[config.mk]
export PLATFORM = asap7
export DESIGN_NAME = openmips_cpu
export DESIGN_NICKNAME = d
export VERILOG_FILES = /design/src/rtl/openmips_pkg.sv /design/src/rtl/openmips_regfile.sv /design/src/rtl/openmips_cpu.sv
export SDC_FILE = /design/constraint.sdc
export NUM_CORES = 1
export LEC_CHECK = 0
export BUFFER_PORTS_ARGS = -buffer_cell BUFx2_ASAP7_75t_R
export CORE_MARGIN = 1
export CORE_UTILIZATION = 49
export CORNER = BC
export DETAILED_ROUTE_END_ITERATION = 10
export PLACE_DENSITY = 0.8
export SLEW_MARGIN = 30
export SYNTH_ARGS = -nofsm -noshare
export SYNTH_HDL_FRONTEND = slang
export SYNTH_SLANG_ARGS = --single-unit
[constraint.sdc]
# times in ps, capacitances in fF
create_clock -name clk -period 290 [get_ports clk]
set_input_delay 29 -clock clk [delete_from_list [all_inputs] [get_ports clk]]
set_output_delay 29 -clock clk [all_outputs]
set_load 1 [all_outputs]
[src/rtl/openmips_pkg.sv]
// Shared constants for the openmips integer pipeline: opcode/funct encodings,
// ALU operation enum, datapath widths and the NOP instruction word.
package openmips_pkg;

  localparam int DATA_W     = 32;
  localparam int REG_ADDR_W = 5;

  localparam logic [DATA_W-1:0] NOP_INST = 32'h0000_0000;

  // Primary opcodes (inst[31:26])
  localparam logic [5:0] OP_SPECIAL = 6'b000000;
  localparam logic [5:0] OP_ANDI    = 6'b001100;
  localparam logic [5:0] OP_ORI     = 6'b001101;
  localparam logic [5:0] OP_XORI    = 6'b001110;
  localparam logic [5:0] OP_LUI     = 6'b001111;

  // SPECIAL funct codes (inst[5:0])
  localparam logic [5:0] F_AND  = 6'b100100;
  localparam logic [5:0] F_OR   = 6'b100101;
  localparam logic [5:0] F_XOR  = 6'b100110;
  localparam logic [5:0] F_NOR  = 6'b100111;
  localparam logic [5:0] F_SLL  = 6'b000000;
  localparam logic [5:0] F_SRL  = 6'b000010;
  localparam logic [5:0] F_SRA  = 6'b000011;
  localparam logic [5:0] F_SLLV = 6'b000100;
  localparam logic [5:0] F_SRLV = 6'b000110;
  localparam logic [5:0] F_SRAV = 6'b000111;

  typedef enum logic [3:0] {
    ALU_NOP,
    ALU_OR,
    ALU_AND,
    ALU_XOR,
    ALU_NOR,
    ALU_LUI,
    ALU_SLL,
    ALU_SRL,
    ALU_SRA
  } alu_op_e;

endpackage

[src/rtl/openmips_regfile.sv]
// 32x32 general-purpose register file: two combinational read ports, one
// synchronous write port, write-through on same-cycle read/write, and
// register 0 hard-wired to zero.
module openmips_regfile
  import openmips_pkg::*;
#(
  parameter int REG_NUM = 32
) (
  input  logic                  clk,
  input  logic                  rst,
  input  logic                  we,
  input  logic [REG_ADDR_W-1:0] waddr,
  input  logic [DATA_W-1:0]     wdata,
  input  logic [REG_ADDR_W-1:0] raddr1,
  output logic [DATA_W-1:0]     rdata1,
  input  logic [REG_ADDR_W-1:0] raddr2,
  output logic [DATA_W-1:0]     rdata2
);

  logic [DATA_W-1:0] regs [REG_NUM];

  // Register storage; writes to register 0 are dropped
  always_ff @(posedge clk or posedge rst) begin
    if (rst) begin
      for (int i = 0; i < REG_NUM; i++) regs[i] <= '0;
    end else if (we && (waddr != '0)) begin
      regs[waddr] <= wdata;
    end
  end

  // Read port 1 with write-through bypass
  always_comb begin
    if (raddr1 == '0)                   rdata1 = '0;
    else if (we && (waddr == raddr1))   rdata1 = wdata;
    else                                rdata1 = regs[raddr1];
  end

  // Read port 2 with write-through bypass
  always_comb begin
    if (raddr2 == '0)                   rdata2 = '0;
    else if (we && (waddr == raddr2))   rdata2 = wdata;
    else                                rdata2 = regs[raddr2];
  end

endmodule

[src/rtl/openmips_cpu.sv]
// Minimal 5-stage in-order MIPS32 pipeline (IF, ID, EX, MEM, WB) executing
// logical and immediate ALU instructions. No stalls, no flushes; dependent
// instructions are served by EX->ID and MEM->ID forwarding plus register-file
// write-through. Optional macro OPENMIPS_SHIFT_EN adds the SPECIAL shift group.
module openmips_cpu
  import openmips_pkg::*;
#(
  parameter logic [31:0] RESET_PC = 32'h0000_0000,
  parameter int          REG_NUM  = 32
) (
  input  logic        clk,
  input  logic        rst,
  input  logic [31:0] rom_data_i,
  output logic [31:0] rom_addr_o,
  output logic        rom_ce_o
);

  logic [DATA_W-1:0] pc;
  logic              ce;

  // IF/ID
  logic [DATA_W-1:0] pc_p0;
  logic [DATA_W-1:0] inst_p0;
  // ID/EX
  alu_op_e               alu_op_p1;
  logic [DATA_W-1:0]     src1_p1;
  logic [DATA_W-1:0]     src2_p1;
  logic [REG_ADDR_W-1:0] wd_p1;
  logic                  wreg_p1;
  // EX/MEM
  logic [DATA_W-1:0]     wdata_p2;
  logic [REG_ADDR_W-1:0] wd_p2;
  logic                  wreg_p2;
  // MEM/WB
  logic [DATA_W-1:0]     wdata_p3;
  logic [REG_ADDR_W-1:0] wd_p3;
  logic                  wreg_p3;

  logic [DATA_W-1:0]     ex_result;
  logic [DATA_W-1:0]     rf_rdata1;
  logic [DATA_W-1:0]     rf_rdata2;
  logic [DATA_W-1:0]     rs_val;
  logic [DATA_W-1:0]     rt_val;

  alu_op_e               id_alu_op;
  logic [DATA_W-1:0]     id_src1;
  logic [DATA_W-1:0]     id_src2;
  logic [REG_ADDR_W-1:0] id_wd;
  logic                  id_wreg;

  logic [5:0]            id_opcode;
  logic [5:0]            id_funct;
  logic [REG_ADDR_W-1:0] id_rs;
  logic [REG_ADDR_W-1:0] id_rt;
  logic [REG_ADDR_W-1:0] id_rd;
  logic [15:0]           id_imm;

  logic                  unused_bits;

  function automatic logic [DATA_W-1:0] alu(input alu_op_e op,
                                            input logic [DATA_W-1:0] a,
                                            input logic [DATA_W-1:0] b);
    logic signed [DATA_W-1:0] b_s;
    b_s = b;
    case (op)
      ALU_OR:  return a | b;
      ALU_AND: return a & b;
      ALU_XOR: return a ^ b;
      ALU_NOR: return ~(a | b);
      ALU_LUI: return {b[15:0], 16'h0000};
      ALU_SLL: return b << a[4:0];
      ALU_SRL: return b >> a[4:0];
      ALU_SRA: return b_s >>> a[4:0];
      default: return '0;
    endcase
  endfunction

  assign rom_addr_o = pc;
  assign rom_ce_o   = ce;

  // ---- IF: program counter and chip enable; PC holds on the first edge after reset
  always_ff @(posedge clk or posedge rst) begin
    if (rst) begin
      pc <= RESET_PC;
      ce <= 1'b0;
    end else begin
      ce <= 1'b1;
      if (ce) pc <= pc + 32'd4;
    end
  end

  // ---- IF/ID boundary: latch fetch address and word (NOP while ROM disabled)
  always_ff @(posedge clk or posedge rst) begin
    if (rst) begin
      pc_p0   <= '0;
      inst_p0 <= NOP_INST;
    end else begin
      pc_p0   <= pc;
      inst_p0 <= ce ? rom_data_i : NOP_INST;
    end
  end

  assign id_opcode = inst_p0[31:26];
  assign id_rs     = inst_p0[25:21];
  assign id_rt     = inst_p0[20:16];
  assign id_rd     = inst_p0[15:11];
  assign id_funct  = inst_p0[5:0];
  assign id_imm    = inst_p0[15:0];

  assign unused_bits = ^{pc_p0, inst_p0[10:6]};

  openmips_regfile #(.REG_NUM(REG_NUM)) u_regfile (
    .clk    (clk),
    .rst    (rst),
    .we     (wreg_p3),
    .waddr  (wd_p3),
    .wdata  (wdata_p3),
    .raddr1 (id_rs),
    .rdata1 (rf_rdata1),
    .raddr2 (id_rt),
    .rdata2 (rf_rdata2)
  );

  // rs operand: EX result beats MEM result beats register file
  always_comb begin
    if (wreg_p1 && (wd_p1 == id_rs) && (id_rs != '0))      rs_val = ex_result;
    else if (wreg_p2 && (wd_p2 == id_rs) && (id_rs != '0)) rs_val = wdata_p2;
    else                                                   rs_val = rf_rdata1;
  end

  // rt operand: same forwarding priority as rs
  always_comb begin
    if (wreg_p1 && (wd_p1 == id_rt) && (id_rt != '0))      rt_val = ex_result;
    else if (wreg_p2 && (wd_p2 == id_rt) && (id_rt != '0)) rt_val = wdata_p2;
    else                                                   rt_val = rf_rdata2;
  end

  // ---- ID: decode, pick destination and form the two ALU operands
  always_comb begin
    id_alu_op = ALU_NOP;
    id_src1   = '0;
    id_src2   = '0;
    id_wd     = '0;
    id_wreg   = 1'b0;
    case (id_opcode)
      OP_ORI, OP_ANDI, OP_XORI, OP_LUI: begin
        id_wreg = 1'b1;
        id_wd   = id_rt;
        id_src1 = rs_val;
        id_src2 = {16'h0000, id_imm};
        case (id_opcode)
          OP_ORI:  id_alu_op = ALU_OR;
          OP_ANDI: id_alu_op = ALU_AND;
          OP_XORI: id_alu_op = ALU_XOR;
          default: id_alu_op = ALU_LUI;
        endcase
      end
      OP_SPECIAL: begin
        id_wd   = id_rd;
        id_src1 = rs_val;
        id_src2 = rt_val;
        case (id_funct)
          F_AND: begin id_alu_op = ALU_AND; id_wreg = 1'b1; end
          F_OR:  begin id_alu_op = ALU_OR;  id_wreg = 1'b1; end
          F_XOR: begin id_alu_op = ALU_XOR; id_wreg = 1'b1; end
          F_NOR: begin id_alu_op = ALU_NOR; id_wreg = 1'b1; end
`ifdef OPENMIPS_SHIFT_EN
          // Immediate shifts take shamt; variable shifts take rs[4:0]
          F_SLL: begin id_alu_op = ALU_SLL; id_wreg = 1'b1; id_src1 = {27'd0, inst_p0[10:6]}; end
          F_SRL: begin id_alu_op = ALU_SRL; id_wreg = 1'b1; id_src1 = {27'd0, inst_p0[10:6]}; end
          F_SRA: begin id_alu_op = ALU_SRA; id_wreg = 1'b1; id_src1 = {27'd0, inst_p0[10:6]}; end
          F_SLLV: begin id_alu_op = ALU_SLL; id_wreg = 1'b1; id_src1 = {27'd0, rs_val[4:0]}; end
          F_SRLV: begin id_alu_op = ALU_SRL; id_wreg = 1'b1; id_src1 = {27'd0, rs_val[4:0]}; end
          F_SRAV: begin id_alu_op = ALU_SRA; id_wreg = 1'b1; id_src1 = {27'd0, rs_val[4:0]}; end
`else
`endif
          default: begin
            id_alu_op = ALU_NOP;
            id_wreg   = 1'b0;
          end
        endcase
      end
      default: ;
    endcase
  end

  // ---- ID/EX boundary
  always_ff @(posedge clk or posedge rst) begin
    if (rst) begin
      alu_op_p1 <= ALU_NOP;
      src1_p1   <= '0;
      src2_p1   <= '0;
      wd_p1     <= '0;
      wreg_p1   <= 1'b0;
    end else begin
      alu_op_p1 <= id_alu_op;
      src1_p1   <= id_src1;
      src2_p1   <= id_src2;
      wd_p1     <= id_wd;
      wreg_p1   <= id_wreg;
    end
  end

  assign ex_result = alu(alu_op_p1, src1_p1, src2_p1);

  // ---- EX/MEM boundary
  always_ff @(posedge clk or posedge rst) begin
    if (rst) begin
      wdata_p2 <= '0;
      wd_p2    <= '0;
      wreg_p2  <= 1'b0;
    end else begin
      wdata_p2 <= ex_result;
      wd_p2    <= wd_p1;
      wreg_p2  <= wreg_p1;
    end
  end

  // ---- MEM/WB boundary: MEM has no data memory, results pass straight through
  always_ff @(posedge clk or posedge rst) begin
    if (rst) begin
      wdata_p3 <= '0;
      wd_p3    <= '0;
      wreg_p3  <= 1'b0;
    end else begin
      wdata_p3 <= wdata_p2;
      wd_p3    <= wd_p2;
      wreg_p3  <= wreg_p2;
    end
  end

endmodule

== Word level (Yosys, flattened, before mapping) ==
Index checks and enable logic that the tools add are counted.

* Bits in registers: 33
* Bits in latches: 0
* RAM bits: 0
* ROM bits: 0
* Input bits: 34
* Output and inout bits: 33
* Logic and storage cells: 3
* Memories: 0

* Add/sub/neg operators: 1
* $mul: 0
* Divide/modulo/power cells: 0
* $lt $le $gt $ge: 0
* Eq/ne operators: 0
* Shift-type cells: 0
* Mux-type cells: 0
* Bitwise operators: 0
* Reduce and logical (&&, ||, !) cells: 0

{| class="wikitable"
|+ Operator list
! kind !! number
|-
| $add 32x3->32 const B || 1
|}

== Depth between registers and ports, before layout ==
* Depth after elaboration: 1
* Depth in mapped cells: 6
* Mapped depth without buffers: 5

== Worst setup path before layout ==
Ideal clock, no wire load.

* Path kind: register -> register
* Start point: register pc[10], in the netlist rom_addr_o[10]
* End point: register pc[21], in the netlist rom_addr_o[21]
* Arrival: 213.3 ps
* Required time: 274.8 ps
* Slack: 61.4 ps
* Cell stages (with the launch flop): 7
* Buffers on the path: 1
* Cells stage by stage: DFFASRHQNx1 -> OR4x1 -> OR5x1 -> OR4x2 -> BUFx6f -> OR4x1 -> XNOR2x1

* Word-level cells in the longest chain between the ends: 1

{| class="wikitable"
|+ Ends and longest elaborated chain
! item !! line !! text
|-
| from (decl) || openmips_cpu.sv:18 || <nowiki>logic [DATA_W-1:0] pc;</nowiki>
|-
| from (signal assigned) || openmips_cpu.sv:88 || <nowiki>if (ce) pc <= pc + 32'd4;</nowiki>
|-
| $add 32x3->32 || openmips_cpu.sv:88 ||
|}

Every way passes these cells.
A chain may end at the register's enable or synchronous reset.

== Final worst setup path ==
* Start point: register pc[10], in the netlist rom_addr_o[10]
* End point: register pc[27], in the netlist rom_addr_o[27]

The elaborated chain is that of the path after synthesis.

==> summary.md <==
The flow ran to the end, and the final reports show no timing, DRC or antenna violations. The wire-length estimate of the detail-placed layout is 244 um. The share of the clock period used by the worst path after layout came out at 84.8%. The relative max-transition margin is 42.3%. The peak fanout along the critical path was 16; the pin count of the biggest net entering global routing was 32.

The total wire length came out at 318 um. CTS saw 31 sinks. The min-delay analysis places its worst path in the category primary input to asynchronous set/reset pin. After clock tree synthesis, the setup repair step added 0 buffers.

In this run the standard cell core region covers 42.7 um2. Arrival time reported for the critical path endpoint: 269 ps. The signal on the critical path passes through OR4x1, OR5x1, OR4x2, OR4x1, XNOR2x2.

Setup repair after global routing left no endpoint under its margin. The routed layout has 1,330 vias. For this design the static power due to leakage is 12.3 nW. The number of nets in the final layout was 238.

The y dimension of the die was 8.64 um; the die footprint was 74.7 um2. The combined buffer and inverter count along the critical path came out at 0. The run gives 21.6 um2 as the netlist area before placement. The count of input and output buffers is 32, and the hold slack is 39.0 ps.

The number of antenna diodes in the final layout is 0. TritonCTS built the clock tree. The total power per unit cell area was 11,600 mW/mm2; the number of ports placed on the die boundary was 67.

The logs give 0 for the number of instances resized during post-cts repair and 26.4 um2 for the placed instance area. For this design, the slowest cell found on the critical path is DFFASRHQNx1. The kind of capture point of the worst setup path is a register. Actual transition at the worst max-transition pin: 185 ps.

The worst setup path is launched from a register. The first detailed-routing pass ran for 3 iterations. The detailed router's first-iteration violation count came out at 20.

The async set-or-reset flop fraction in the synthesized netlist works out to 100%. The run gives 4060 MHz as the top achievable clock speed. The max-slew violation count was 0; the number of buffers inserted during clock tree synthesis was 5. The tools report the setup TNS as 0 ps.

The tools report the Yosys warning count as 1. Once the floorplan was initialized, standard cells occupied 50.6% of the core. For the weighted congestion reported at the end of routability-driven placement, the log shows 0.499. The number of endpoints failing setup at the final stage came out at 0.

For the worst setup path, the data required time is 313 ps. For this run the aggregate overflow at the end of global routing stands at 0. The CTS clock-pin slew for the worst setup and hold paths is 19 ps.

The largest single stage delay on the critical path is 54 ps. The logs give 26.8 um2 for the post-route cell area and 251 for the final non-filler cell total. The worst path needs 246 ps of the cycle, external delays included.

Dividing the detail-routed wire length by the instance count gives 1.27 um. From left edge to right edge, the die measures 8.64 um. Total area of multi-input combinational cells: 8.02 um2. The flip-flop and latch count after synthesis works out to 31. The hold buffer count at cts came out at 0.

After detailed routing, the number of vias per cell comes to 5.30. CTS built an H-tree with a depth of 2. Via count of the first global-routing pass: 1,259. Number of nets with antenna violations after routing: 0. The average instance in the mapped netlist occupies 0.158 um2. Counting the fill cells in the layout gives 239. The critical path in this run is classified as register to register.

Measured on the finished design, the core utilization comes to 62.8%. Count of different cell masters after synthesis: 21. The global-route wire length before repair is 548 um, and the total global-route track usage is 5.80%. Counting stages on the worst path, the most repeated cell is OR4x1. Clock latency on the worst-skew pair, taken at its later pin, is 35 ps. Cells with a size suffix above 1 make up 34.0% of the layout. The run gives 24 as the cell row count. Sequential cells were found to cover 54.3% of the synthesized design area. The final count of hold timing violations is 0, and the worst voltage drop across the vdd grid is 3.03 mV. The clock skew after layout came out at 2.70 ps. The logs give 11.8 um2 for the total area of sequential cells and 0 for the post-route DRC violation count. For this run, the leading register cell type out of synthesis is DFFASRHQNx1.

The longest clock path from root to sink contains 2 buffers. The number of cells produced by synthesis was 137. The kind of cell adding the most delay to the critical path was simple AND/OR/NAND/NOR gates. The total placed cells including tap cells is 245. The run gives 0 as the max-capacitance violation count. Compared with the post-synthesis result, the final layout area differs by 24.1%. The buffer cell driving the clock tree root is BUFx2.
## synth_stat cells, types with 2 or more instances
cell / number / area (um2)
XNOR2x2: 17 / 2.73
OR2x2: 3 / 0.262
XNOR2x1: 3 / 0.525
OR3x1: 9 / 0.787
BUFx2: 3 / 0.219
AND2x2: 7 / 0.612
NOR2x1: 2 / 0.175
OR4x1: 10 / 1.02
OR5x1: 3 / 0.350
AO21x1: 2 / 0.175
OAI21x1: 7 / 0.816
DFFASRHQNx1: 31 / 11.8
INVx1: 32 / 1.40
## worst reg2reg max path, delay by kind of cell (launching register included)
kind	cells	stage delay (ps)
xor gates and xnor gates	1	21
and+or+nand+nor	4	158
DFF	1	54
## metrics by stage
stage / power (W) / setup WS, ps
after floorplan: 0.000214 / 61.4
after global placement: 0.000239 / 48.5
after detailed placement: 0.000240 / 48.4
after CTS: 0.000314 / 45.7
after global routing: 0.000324 / 39.1
final: 0.000312 / 44.0
## cells in the final DEF (no fill, tap or decap)
cell type	netlist	layout
OR2x2	3	3
OR4x1	10	10
NOR2x1	2	2
OA21x2	1	1
XNOR2x2	17	17
OR3x1	9	9
TIEHIx1	1	32
XOR2x2	1	1
INVx1	32	32
AO21x1	2	2
OR5x1	3	3
OR4x2	1	1
AND3x1	1	1
DFFASRHQNx1	31	31
AND2x2	7	7
OR3x2	1	1
TIELOx1	1	2
OAI21x1	7	7
XNOR2x1	3	3
BUFx2	3	38
## final timing paths
kind	start	endpoint	slack, ps	cells past startpoint
worst max register to register	rom_addr_o[10]	rom_addr_o[27]	44	5
min in group clk	rom_addr_o[30]	rom_addr_o[30]	46	2
worst min register to register	rom_addr_o[30]	rom_addr_o[30]	46	2
max in group asynchronous	rst	rom_addr_o[10]	224	2
worst max-delay path	rom_addr_o[10]	rom_addr_o[27]	44	5
worst min-delay path	rst	rom_addr_o[4]	39	2
## cells by family after synthesis
| logic type | count (synthesis) | share of synthesized area [%] |
|---|---|---|
| xor gates and xnor gates | 21 | 15.8 |
| buffers and inverters | 36 | 8.16 |
| DFF | 31 | 54.3 |
| and+or+nand+nor | 37 | 16.3 |
| other | 2 | 0.405 |
| AOI/OAI and AO/OA | 10 | 5.06 |
## routing by layer
layer / vias up / global-route usage (%) / wire length [um]
M6: 0 / 0 / 0
M2: 723 / 11.9 / 121
M5: 0 / 2.17 / 12
M1: 518 / - / -
M7: - / 0 / 0
M4: 26 / 3.43 / 25
M3: 63 / 11.0 / 158
## power breakdown
part | switching (W) | internal, W
clock | 0.0000482 | 0.0000277
combinational | 0.0000352 | 0.0000501
sequential | 0.0000201 | 0.000131
## registers in the layout (all words and copies together), names as in the netlist
| register | cells |
|---|---|
| rom_addr_o | 30 |
| rom_ce_o | 1 |
## layout make-up
class | count | area share (%)
timing repair buffer | 32 | 8.70
clock buffer | 6 | 1.63
inverter | 32 | 5.22
tap | 48 | 5.22
sequential | 31 | 43.8
multi-input combinational | 68 | 29.9
tie | 34 | 5.54
No activity file was read; power rests on OpenSTA's default activity.
